$ cat src/rtl/murmur_word_feeder.sv
// ============================================================================
// Module   : murmur_word_feeder
// Brief    : Splits a text byte stream into delimiter-separated words. Packs
//            each word (lowercased, zero padded) into a 256-bit word. Drives
//            the hasher for an exact enable window and reports one result
//            per word.
// Revision : 1.0 - initial release
// ============================================================================
`default_nettype none

module murmur_word_feeder #(
  parameter int         MAX_BYTES   = 32,
  parameter logic [7:0] DELIM       = 8'h20,
  parameter int         HASH_CYCLES = 9
) (
  input  logic         clock,
  input  logic         reset,
  input  logic         byte_valid,
  input  logic [7:0]   byte_data,
  input  logic         byte_last,
  output logic         byte_ready,
  output logic         hash_enable,
  output logic [255:0] hash_word,
  input  logic         hash_ready,
  input  logic         hash_is_present,
  output logic         result_valid,
  output logic         result_present,
  output logic [5:0]   result_length,
  output logic         result_overflow,
  output logic         hash_error
);

  localparam int                CYC_W    = $clog2(HASH_CYCLES + 1);
  localparam logic [CYC_W-1:0]  CYC_LAST = CYC_W'(HASH_CYCLES - 1);
  localparam logic [5:0]        CNT_FULL = 6'(MAX_BYTES);

  typedef enum logic [1:0] {
    COLLECT = 2'd0,
    HASH    = 2'd1,
    RESULT  = 2'd2
  } state_t;

  state_t           state_q, state_d;
  logic [255:0]     word_q, word_d;
  logic [5:0]       count_q, count_d;
  logic             ovf_q, ovf_d;
  logic [CYC_W-1:0] cyc_q, cyc_d;
  logic             hash_enable_q, hash_enable_d;
  logic             result_valid_q, result_valid_d;
  logic             result_present_q, result_present_d;
  logic [5:0]       result_length_q, result_length_d;
  logic             result_overflow_q, result_overflow_d;
  logic             hash_error_q, hash_error_d;
  logic [7:0]       folded;

  // Case fold: map A-Z to a-z so that both spellings hash identically.
  always_comb begin
    folded = byte_data;
    if (byte_data >= 8'h41 && byte_data <= 8'h5A) begin
      folded = byte_data | 8'h20;
    end
  end

  // Next-state logic for the word buffer, hash window and result registers.
  always_comb begin
    state_d           = state_q;
    word_d            = word_q;
    count_d           = count_q;
    ovf_d             = ovf_q;
    cyc_d             = cyc_q;
    hash_enable_d     = hash_enable_q;
    result_valid_d    = 1'b0;
    result_present_d  = result_present_q;
    result_length_d   = result_length_q;
    result_overflow_d = result_overflow_q;
    hash_error_d      = 1'b0;

    case (state_q)
      COLLECT: begin
        if (byte_valid) begin
          if (byte_data == DELIM) begin
            // Delimiters with an empty buffer are ignored, so runs of
            // delimiters produce no words.
            if (count_q != 6'd0) begin
              state_d       = HASH;
              hash_enable_d = 1'b1;
              cyc_d         = '0;
            end
          end else begin
            if (count_q < CNT_FULL) begin
              word_d[{count_q[4:0], 3'b000} +: 8] = folded;
              count_d = count_q + 6'd1;
            end else begin
              ovf_d = 1'b1;
            end
            // End of stream closes the word without needing a delimiter.
            if (byte_last && count_d != 6'd0) begin
              state_d       = HASH;
              hash_enable_d = 1'b1;
              cyc_d         = '0;
            end
          end
        end
      end

      HASH: begin
        // The hasher wraps its round index only on an exact window, so the
        // enable must cover exactly HASH_CYCLES edges.
        if (hash_enable_q) begin
          cyc_d = cyc_q + 1'b1;
          if (cyc_q == CYC_LAST) begin
            hash_enable_d = 1'b0;
            state_d       = RESULT;
          end
        end
      end

      RESULT: begin
        result_valid_d    = 1'b1;
        result_present_d  = hash_is_present;
        result_length_d   = count_q;
        result_overflow_d = ovf_q;
        hash_error_d      = !hash_ready;
        word_d            = '0;
        count_d           = 6'd0;
        ovf_d             = 1'b0;
        state_d           = COLLECT;
      end

      default: begin
        state_d = COLLECT;
      end
    endcase
  end

  // State and datapath registers with asynchronous reset.
  always_ff @(posedge clock or posedge reset) begin
    if (reset) begin
      state_q           <= COLLECT;
      word_q            <= '0;
      count_q           <= 6'd0;
      ovf_q             <= 1'b0;
      cyc_q             <= '0;
      hash_enable_q     <= 1'b0;
      result_valid_q    <= 1'b0;
      result_present_q  <= 1'b0;
      result_length_q   <= 6'd0;
      result_overflow_q <= 1'b0;
      hash_error_q      <= 1'b0;
    end else begin
      state_q           <= state_d;
      word_q            <= word_d;
      count_q           <= count_d;
      ovf_q             <= ovf_d;
      cyc_q             <= cyc_d;
      hash_enable_q     <= hash_enable_d;
      result_valid_q    <= result_valid_d;
      result_present_q  <= result_present_d;
      result_length_q   <= result_length_d;
      result_overflow_q <= result_overflow_d;
      hash_error_q      <= hash_error_d;
    end
  end

  assign byte_ready      = (state_q == COLLECT);
  assign hash_enable     = hash_enable_q;
  assign hash_word       = word_q;
  assign result_valid    = result_valid_q;
  assign result_present  = result_present_q;
  assign result_length   = result_length_q;
  assign result_overflow = result_overflow_q;
  assign hash_error      = hash_error_q;

endmodule

`default_nettype wire

$ cat config.mk
export PLATFORM = ihp-sg13g2
export DESIGN_NAME = murmur_word_feeder
export DESIGN_NICKNAME = d
export VERILOG_FILES = /design/src/rtl/murmur_word_feeder.sv
export SDC_FILE = /design/constraint.sdc
export NUM_CORES = 1
export LEC_CHECK = 0
export BUFFER_PORTS_ARGS = -buffer_cell sg13g2_buf_4
export CELL_PAD_IN_SITES_DETAIL_PLACEMENT = 1
export CELL_PAD_IN_SITES_GLOBAL_PLACEMENT = 1
export CORE_UTILIZATION = 44
export DETAILED_ROUTE_END_ITERATION = 7
export GPL_TIMING_DRIVEN = 1
export HOLD_SLACK_MARGIN = 0.12
export MAX_ROUTING_LAYER = Metal4
export PLACE_DENSITY_LB_ADDON = 0.15
export SLEW_MARGIN = 30
export SYNTH_ARGS = -nofsm -noshare
export SYNTH_HDL_FRONTEND = slang
export SYNTH_SLANG_ARGS = --single-unit
$ cat constraint.sdc
create_clock -name clock -period 6.36 [get_ports clock]
set_input_delay 0.954 -clock clock [delete_from_list [all_inputs] [get_ports clock]]
set_output_delay 0.954 -clock clock [all_outputs]
set_load 0.05 [all_outputs]
# Word-level counts from Yosys, hierarchy flattened
# Cells that the tools add are included.
# Widths: inputs -> output; s select.
# totals
register_bits	280
input_bits	14
out_inout_bits	268
word_cells	84
# classes
addsub	3
magnitude_cmp	3
eq_ne	12
shift	2
muxes	39
n_reduce_logical	14
# ops
cell	n
$mux 256	3
$pmux 256 s2	1
$bwmux 256	1
$shift 8x10->256 const A	1
$shiftx 8x10->256	1
$mux 6	7
$mux 4	5
$mux 2	6
$pmux 6 s2	1
$reduce_and 4->1	3
$reduce_bool 6->1	2
$mux 1	11
$ne 2x2->1 const B	5
$neg 8->10	1
$reduce_and 5->1	2
$eq 8x6->1 const B	1
$ge 8x7->1 const B	1
$le 8x7->1 const B	1
$pmux 4 s2	1
$add 6x1->6 const B	1
$lt 6x6->1 const B	1
$add 4x1->4 const B	1
$eq 4x4->1 const B	1
$pmux 1 s2	2
11 further kinds	13

# Longest topological paths before layout
# Gate-level depths: netlist of run 1.
# depth
word_depth	11
depth_mapped	10

# Worst setup path before layout of run 1
# Ideal clock, no wire load.
# synth_timing
path_kind	input to register
from	in byte_data[1]
to	reg word_q[128] (netlist: hash_word[128])
arrival_ns	2.046
t_required_ns	6.237
setup_slack_ns	4.190
stages	8
cell_sequence	buf_2 -> nor4_1 -> and4_1 -> buf_1 -> nor2_1 -> a21oi_1 -> buf_1 -> mux2_1
# synth_between
elab_chain_cells	9
# synth_rtl
element	line_no	rtl
start, declared	19	input logic [7:0] byte_data,
$ge 8x7->1 or $le 8x7->1 (tied branches)	59	if (byte_data >= 8'h41 && byte_data <= 8'h5A) begin
$logic_and 1x1->1	59	
$mux 6	59	
$shiftx 8x10->256	91	word_d[{count_q[4:0], 3'b000} +: 8] = folded;
$bwmux 256	91	
$mux 256	90	if (count_q < CNT_FULL) begin
$mux 256	81	if (byte_data == DELIM) begin
$mux 256	80	if (byte_valid) begin
$pmux 256 s2	78	case (state_q)
end signal, assigned	152	word_q <= word_d;
end, declared	44	logic [255:0] word_q, word_d;
# Parallel ways exist; a longest one is shown, timed or not. The select of a mux whose other input is x is not followed.
# A chain may end at the register's enable or synchronous reset.

# Worst setup path after layout of run 1
# layout_timing
from	in byte_data[1]
to	reg word_q[168] (netlist: hash_word[168])
# The elaborated chain is that of the path after synthesis.

==> results.md, run 1 <==
- IO Pins: 282
- Setup repair after global routing missed its margin: no
- Number of unique standard cell types used by synthesis: 32
- R2R Setup Slk: 4.18 ns
- Layout cell share with drive strength beyond 1: 21.1%
- Tap cell count: 0
- CTS Hold Buffers Added: 0
- Routability-driven placement congestion ratio: 0.695
- Worst-path maximum fanout: 8
- DRC Markers: 0
- Critical path's largest stage delay: 0.46 ns
- Sink Count: 280
- Syn Area/Cell: 18.1 um^2
- Cell Area, Synth: 22,800 um^2
- Crit path capture type: flop
- Max-fanout violation count: 0
- CTS Buf Count: 44
- WP depth: 10
- Setup crit start: byte_data[1]
- WS Path Type: input pin to flop
- Seq/Total Area, Yosys: 60.2%
- Skew final: 0.0114 ns
- Power, Total: 4020 uW
- CP endpoint: hash_word[168]
- Die X: 262 um
- CTS H-tree lvls: 3
- Number of vias per cell: 6.47
- Critical-path cell list: buf_4 > nor4_1 > nand4_1 > buf_1 > buf_1 > nand4_1 > buf_1 > buf_1 > nand3_1 > o21ai_1
- Syn nets: 1,274
- Most common cell after layout, fill and taps aside: buf_4
- # resized after CTS: 0
- Worst Path Arrival: 2.84 ns
- Fmax: 376 MHz
- Worst slew margin: 66.8%
- Initial antenna violation count: 0
- Wire per inst: 38.0 um
- Final std cells w/o fill: 1,605
- Worst hold slack: 0.289 ns
- Clock Pin Slew Worst Setup and Hold Paths: 0.02 ns
- Most frequent cells in the layout: buf_4, dfrbpq_1, buf_1, o21ai_1, nor2_1
- ANT cells: 0
- Critical path required time: 6.53 ns
- Metal3 Use GR: 19.5%
- GRT Overall Usage: 16.0%
- Synth Instances: 1,260
- Fin nets: 1,616
- Initial DRC count: 449
- Endpoints failing hold: 0
- Via count: 10,400
- Max rail drop VDD: 2850 uV
- Largest net degree at the start of global routing: 9
- Startpoint Class: input pin
- Worst r2r path cells: 6
- Metal4 usage: 0.0626%
- Die Y-Extent: 262 um
- Vias in the first global route: 11,300
- Type of the tightest min-delay check: flop to flop
- Post-CTS Setup Inserts: 0
- Die area: 68,900 um^2
- Fin crit share: 41.9%
- CP max-delay cell: nand4_1
- Delay-heaviest family, CP: simple AND/OR/NAND/NOR gates
- Status: complete, no violations
- PD cells: 140 nW/um^2
- DP Cell Count: 1,556
- Metal2 GRT Util: 27.3%
- Row cnt: 59
- Max-cap violations: 0
- WL final: 61,000 um
- Synth Register Bits: 280
- Ys Warns: 1
- Main synth FF type: dfrbpq_1
- # setup viols final: 0
- Initial Util: 45.0%
- Worst R2R Start: count_q[0]
- Pleak: 1.45 uW
- Buf+Inv Stages, Crit Path: 5
- Placeable Area: 50,600 um^2
- Port Buffer Count: 281
- Hpwl dp: 47,300 um
- CTS Root Cell: buf_8
- Drt first pass iters: 4
- First-pass GRT wire length: 91,700 um
- Worst-Margin Slew: 0.831 ns
- Fill cells: 3,117
- Most Used Layer, Global Route: Metal2
- Final Critical Period: 2.66 ns
- CP most frequent cell: buf_1
- Slew Limit Fails: 0
- Reg2reg end: hash_word[103]
- TNS Setup: 0 ns
- Clock buffer depth: 3
- Post-DRT Antenna Nets: 0
- Clock Latency Late Sink: 0.31 ns
- Grt ovf: 0
- CTS tree: done
- Syn-to-layout area delta: 26.5%
## worst register-to-register path: cells and delay by family (launching register included)
family	cells	stage delay, ns
buffers and inverters	2	0.66
AO/OA/AOI/OAI	1	0.57
AND/OR/NAND/NOR	2	0.45
flip-flops	1	0.25
multiplexers	1	0.12
## kinds of logic (layout without fill, tap and decap cells)
group / after synthesis / in the layout / synth area share [%]
buffers and inverters: 168 / 513 / 5.87
XOR/XNOR: 6 / 6 / 0.383
AND/OR/NAND/NOR: 471 / 471 / 17.7
multiplexers: 30 / 30 / 2.39
flip-flops: 280 / 280 / 60.2
AO/OA/AOI/OAI: 305 / 305 / 13.4
## final cells by class
| type | instances | area, um^2 | area share (%) |
|---|---|---|---|
| Clock buffer | 49 | 2030 | 7.04 |
| Multi-Input combinational cell | 812 | 7710 | 26.8 |
| Timing Repair Buffer | 428 | 5150 | 17.9 |
| Inverter | 36 | 196 | 0.680 |
| Sequential cell | 280 | 13700 | 47.6 |
## how the worst min path moves through the flow
stage | start | end | slack (ns) | depth (start not counted)
floorplan | cyc_q[3] | cyc_q[3] | 0.29 | 2
global placement | result_length[4] | result_length[4] | 0.27 | 2
detailed placement | hash_word[236] | hash_word[236] | 0.29 | 2
CTS | hash_word[53] | hash_word[53] | 0.29 | 2
global route | hash_word[234] | hash_word[234] | 0.31 | 2
finish | hash_word[53] | hash_word[53] | 0.29 | 2
## synth_stat cells (8+ instances only)
library cell / instances / share of area (%)
nand2_1: 117 / 3.7
nor3_1: 10 / 0.40
nand3_1: 67 / 2.7
buf_1: 91 / 2.9
o21ai_1: 131 / 5.2
nor2_1: 119 / 3.8
nand4_1: 19 / 0.91
nor4_1: 8 / 0.38
a21o_1: 67 / 3.7
buf_4: 9 / 0.57
and2_1: 17 / 0.68
nand2b_1: 58 / 2.3
inv_1: 36 / 0.86
or2_1: 25 / 1.0
buf_2: 28 / 1.1
dfrbpq_1: 280 / 60
mux2_1: 30 / 2.4
a21oi_1: 97 / 3.9
## through the flow
stage	setup slack (ns)	utilization [%]	instance area, um^2
3_3_place_gp	3.51	52.9	26800
4_1_cts	3.74	56.9	28800
6_report	3.70	56.9	28800
5_1_grt	3.57	56.9	28800
3_5_place_dp	3.41	52.9	26800
2_1_floorplan	0.472	-	22800
## state kept, by name, summed over array words and instances, names as in the netlist
signal / flops
state_q: 2
result_length: 6
cyc_q: 4
result_overflow: 1
result_valid: 1
ovf_q: 1
result_present: 1
count_q: 6
hash_enable: 1
hash_error: 1
hash_word: 256
## report_power, final
part / switching (uW) / total (uW) / internal [uW]
clock: 530 / 1550 / 1010
combinational: 73.3 / 94.0 / 20.5
sequential: 1.60 / 2380 / 2380
total: 605 / 4020 / 3420
## metal layers
metal	part of all wire, %	vias up	wire [um]
Metal1	-	5151	-
Metal2	51	5112	31000
Metal3	48	124	29100
Metal4	1.5	0	946
Metal5	0	-	0
Note: power is estimated with default switching activity, not from simulation.
==> run 2: changes to the inputs <==
- CORE_UTILIZATION: 44 -> 40
- clock period: 6.36 -> 2.2 ns (I/O delays scaled with it)
==> run 2 against run 1 <==
Clock-buffer cell count unchanged. Clock skew decreased by 0.0020 ns. Critical endpoint is now hash_word[169]. Final area increased by 1.5%. Total power increased to 2.9 times the previous value. Worst setup slack got worse by 3.4 ns. Worst hold slack got worse by 0.067 ns.
==> results.md, run 2 (synthesis gave the netlist of run 1 again) <==
- Initial DRC count: 491 (+9.4%)
- Syn-to-layout area delta: 28.4%
- CP endpoint: hash_word[169]
- CTS H-tree lvls: 3 (unchanged)
- GRT Overall Usage: 14.7% (-1.2 points)
- Initial Util: 40.8% (-4.2 points)
- CTS tree: done
- Power, Total: 11,700 uW (+190%)
- Number of flip-flops in the largest register: 256 (unchanged)
- Clock Pin Slew Worst Setup and Hold Paths: 0.03 ns (about the same)
- Worst r2r path cells: 6 (unchanged)
- Worst hold slack: 0.221 ns (-0.0672 ns)
- Initial antenna violation count: 0 (unchanged)
- Die X: 274 um (+4.2%)
- Fin nets: 1,663 (+2.9%)
- Drt first pass iters: 4 (unchanged)
- Setup repair after global routing missed its margin: no
- DRC Markers: 0 (unchanged)
- Fin crit share: 86.7%
- Startpoint Class: flop
- Grt ovf: 0 (unchanged)
- Worst-path maximum fanout: 8 (unchanged)
- CTS Buf Count: 44 (unchanged)
- Wire per inst: 37.4 um (-1.6%)
- Reg2reg end: hash_word[169]
- Slew Limit Fails: 0 (unchanged)
- Setup crit start: count_q[0]
- Endpoints failing hold: 0 (unchanged)
- Critical path required time: 2.37 ns (-4.16 ns)
- Max-fanout violation count: 0 (unchanged)
- WL final: 61,800 um (+1.3%)
- Final Critical Period: 1.91 ns
- WS Path Type: flop to flop
- Layout cell share with drive strength beyond 1: 21.9% (+0.73 points)
- Max rail drop VDD: 7090 uV (+150%)
- Post-DRT Antenna Nets: 0 (unchanged)
- Largest net degree at the start of global routing: 9 (unchanged)
- CTS Root Cell: buf_8
- Worst R2R Start: count_q[0]
- First-pass GRT wire length: 91,300 um (-0.41%)
- IO Pins: 282 (unchanged)
- Clock Latency Late Sink: 0.31 ns (about the same)
- Util after Layout: 52.4% (-4.5 points)
- Status: complete, no violations
- R2R Setup Slk: 0.29 ns (-3.89 ns)
- Worst slew margin: 72.3% (+5.5 points)
- Die area: 74,800 um^2 (+8.6%)
- TNS Setup: 0 ns (unchanged)
- Pleak: 1.75 uW (+21%)
- Vias in the first global route: 11,400 (+0.82%)
- Most frequent cells in the layout: buf_4, dfrbpq_1, buf_1, o21ai_1, nor2_1
- Die Y-Extent: 274 um (+4.2%)
- Clock buffer depth: 3 (unchanged)
- Sink Count: 280 (unchanged)
- Fmax: 524 MHz
- Port Buffer Count: 281 (unchanged)
- Worst Path Arrival: 2.08 ns (-0.76 ns)
- Routability-driven placement congestion ratio: 0.671 (-3.5%)
- Row cnt: 62 (+5.1%)
- # resized after CTS: 0 (unchanged)
- Max-cap violations: 0 (unchanged)
- ANT cells: 0 (unchanged)
- Worst-Margin Slew: 0.695 ns (-0.137 ns)
- Crit path capture type: flop
- Skew final: 0.00939 ns (-0.00204 ns)
- Tap cell count: 0 (unchanged)
- Type of the tightest min-delay check: input pin to flop
- Most common cell after layout, fill and taps aside: buf_4
- Hpwl dp: 48,200 um (+1.9%)
- Via count: 10,400 (-0.14%)
- Placeable Area: 55,800 um^2 (+10%)
- PD cells: 399 nW/um^2 (+190%)
- Number of vias per cell: 6.28 (-3.0%)
- # setup viols final: 0 (unchanged)
-- run 2: cell types whose count changed in the layout (fill, tap and decap cells not counted), sizes merged --
cell,before,now
buf,477,523
dlygate4sd3,0,1
-- run 2: final cells by class --
cell class | count | area [um^2]
Multi-Input combinational cell | 812 | 7710
Fill cell | 3483 | 26600
Timing Repair Buffer | 475 | 5570
Clock buffer | 49 | 2030
Inverter | 36 | 201
Sequential cell | 280 | 13700
-- run 2: metrics by stage --
step           std cells  area, um^2  setup slack [ns]
3_3_place_gp        1602       27200            0.0779
6_report            1652       29200             0.292
5_1_grt             1652       29200             0.123
3_5_place_dp        1602       27200             0.101
2_1_floorplan       1260       22800             0.437
4_1_cts             1651       29200             0.319
-- run 2: report_power, final --
group	total, uW	internal [uW]	switching [uW]
Combinational	288	74.9	213
Sequential	6900	6890	5.94
Clock	4470	2930	1540
Total	11700	9900	1760
-- run 2: repair_timing --
action                    4_1_cts  5_1_grt
hold buffers                    0        1
setup buffers                   0        0
hold endpoints to repair        0        1
-- run 2: critical path: stages, from the launching register on --
cell and delay (ns):
dfrbpq_1 0.27, nor4_2 0.27, xnor2_1 0.32, nand4_1 0.47
buf_1 0.23, buf_1 0.12, o21ai_1 0.10
-- run 2: how the worst min path moves through the flow --
stage	slack (ns)	startpoint	cells past startpoint	end
finish	0.22	hash_is_present	2	result_present
detailed placement	0.28	hash_word[251]	2	hash_word[251]
global placement	0.28	result_length[2]	2	result_length[2]
CTS	0.13	hash_ready	2	hash_error
global route	0.19	hash_is_present	2	result_present
floorplan	0.29	cyc_q[3]	2	cyc_q[3]
-- run 2: layer usage --
metal	global-route usage (%)	up-vias	wire, um
Metal4	0.0804	0	782
Metal2	24.8	5015	31300
Metal5	-	-	0
Metal1	-	5226	-
Metal3	18.4	131	29800
==> run 3: changes to the inputs <==
- CORE_ASPECT_RATIO: default -> 1.5
- CORE_UTILIZATION: 40 -> 47
- clock period: 2.2 -> 2.45 ns (I/O delays scaled with it)
==> run 3 against run 2 <==
Sequential power shrank 10%. Critical path depth grew 2. Clock skew shrank 0.00079 ns. Clock power shrank 11%. Fmax shrank 7.4%. Total power shrank 11%. Die area shrank 13%. Clock-buffer cell count is the same. Critical path type unchanged. Critical endpoint is now hash_word[76]. Largest cell class unchanged. Highest routed layer unchanged.
==> results.md, run 3 (synthesis gave the netlist of run 1 again) <==
- Max-fanout violation count: 0 (unchanged)
- Metal4 wire len: 1500 um (+92%)
- Hpwl dp: 45,900 um (-4.8%)
- Die area: 65,400 um^2 (-13%)
- Worst slew margin: 67.5% (-4.8 points)
- Syn-to-layout area delta: 27.1%
- CTS Buf Count: 44 (unchanged)
- CTS tree: done
- Worst hold slack: 0.182 ns (-0.0391 ns)
- Type of the tightest min-delay check: input pin to flop
- Max rail drop VDD: 4780 uV (-33%)
- Setup repair after global routing missed its margin: no
- Worst R2R Start: state_q[0]
- Fmax: 485 MHz (-7.4%)
- Initial DRC count: 497 (+1.2%)
- Most frequent cells in the layout: buf_4, dfrbpq_1, buf_1, o21ai_1, nor2_1
- CTS Hold Buffers Added: 0 (unchanged)
- CTS Root Cell: buf_8
- Most common cell after layout, fill and taps aside: buf_4
- # setup viols final: 0 (unchanged)
- Wire per inst: 36.6 um (-2.3%)
- Status: complete, no violations
- Skew final: 0.00860 ns (-0.000790 ns)
- WL Metal2: 30,600 um (-2.3%)
- Drt first pass iters: 5 (+1)
- Grt ovf: 0 (unchanged)
- Number of flip-flops in the largest register: 256 (unchanged)
- Placeable Area: 47,400 um^2 (-15%)
- Worst-path maximum fanout: 8 (unchanged)
- Sink Count: 280 (unchanged)
- Endpoints failing hold: 0 (unchanged)
- Routability-driven placement congestion ratio: 0.686 (+2.3%)
- Max-cap violations: 0 (unchanged)
- Setup crit start: state_q[0]
- Initial antenna violation count: 0 (unchanged)
- Critical path required time: 2.65 ns (+0.28 ns)
- Number of vias per cell: 6.43 (+2.5%)
- Fin crit share: 84.1% (-2.6 points)
- Tap cell count: 0 (unchanged)
- Worst-Margin Slew: 0.816 ns (+0.122 ns)
- Final Critical Period: 2.06 ns (+0.153 ns)
- Die X: 215 um (-22%)
- First-pass GRT wire length: 88,800 um (-2.8%)
- GRT Overall Usage: 16.3% (+1.6 points)
- Clock Latency Late Sink: 0.32 ns (about the same)
- Fin nets: 1,628 (-2.1%)
- Fin area: 28,900 um^2 (-1.0%)
- Post-DRT Antenna Nets: 0 (unchanged)
- Die Y-Extent: 305 um (+11%)
- Vias in the first global route: 11,200 (-1.2%)
- Via count: 10,400 (+0.28%)
- IO Pins: 282 (unchanged)
- WS Path Type: flop to flop
- Crit path capture type: flop
- Row cnt: 70 (+13%)
- DRC Markers: 0 (unchanged)
- Worst Path Arrival: 2.26 ns (+0.18 ns)
- Pleak: 1.23 uW (-30%)
- Port Buffer Count: 281 (unchanged)
- PD cells: 361 nW/um^2 (-9.6%)
- # resized after CTS: 0 (unchanged)
- Largest net degree at the start of global routing: 9 (unchanged)
- DR WL Metal3: 27,100 um (-9.0%)
- ANT cells: 0 (unchanged)
- Placed instance area: 26,900 um^2 (-1.0%)
- Post-CTS Setup Inserts: 0 (unchanged)
- Final setup margin: 0.388 ns (+0.0968 ns)
- WL final: 59,200 um (-4.3%)
- Clock buffer depth: 3 (unchanged)
- Clock Pin Slew Worst Setup and Hold Paths: 0.03 ns (about the same)
- Setup WS pre-CTS: 0.379 ns (+0.278 ns)
- Startpoint Class: flop
- CTS H-tree lvls: 3 (unchanged)
- Slew Limit Fails: 0 (unchanged)
- Hold wc startpoint: hash_ready
- TNS Setup: 0 ns (unchanged)
- Layout cell share with drive strength beyond 1: 21.9% (+0.040 points)
- Initial Util: 48.1% (+7.3 points)
[run 3: changes by cell type in the layout (fill, tap and decap cells not counted)]
cell,before,now
buf_1,172,145
buf_2,17,12
buf_4,283,282
buf_8,11,10
dlygate4sd3_1,1,0
[run 3: where the power goes]
group          internal, uW  total [uW]  switching, uW
Combinational          59.7         244            184
Clock                  2630        4000           1370
Sequential             6190        6190           4.77
[run 3: metrics by stage]
stage          util [%]  std cells  power [uW]
2_1_floorplan         -       1260        6380
3_3_place_gp       56.8       1568        6480
3_5_place_dp       56.8       1568        6490
4_1_cts            61.1       1617       10400
5_1_grt            61.1       1617       10600
6_report           61.1       1617       10400
[run 3: final timing paths]
kind | end | slack, ns | cells past startpoint
setup / recovery | hash_word[76] | 0.39 | 8
hold / removal | hash_error | 0.18 | 2
setup reg to reg | hash_word[76] | 0.39 | 8
hold reg to reg | hash_word[68] | 0.29 | 2
max in group asynchronous | hash_word[214] | 1.32 | 5
min in group asynchronous | hash_word[11] | 0.44 | 3
[run 3: per-layer routing]
layer	up-vias	share of wire [%]	track usage, %
Metal1	5163	-	-
Metal2	5059	52	28.7
Metal3	179	46	19.2
Metal4	0	2.5	0.459
Metal5	-	0	-
[run 3: critical path, stage by stage, from the launching register on]
cell	delay [ns]
dfrbpq_1	0.18
buf_1	0.16
inv_1	0.07
nand2_1	0.33
inv_1	0.26
buf_1	0.21
buf_1	0.23
o21ai_1	0.31
a21o_1	0.18
[run 3: final cells by class]
class | count | area [um^2]
multi-input combinational | 812 | 7710
sequential | 280 | 13700
clock buffer | 49 | 2030
fill | 2889 | 18400
timing repair buffer | 440 | 5280
inverter | 36 | 201
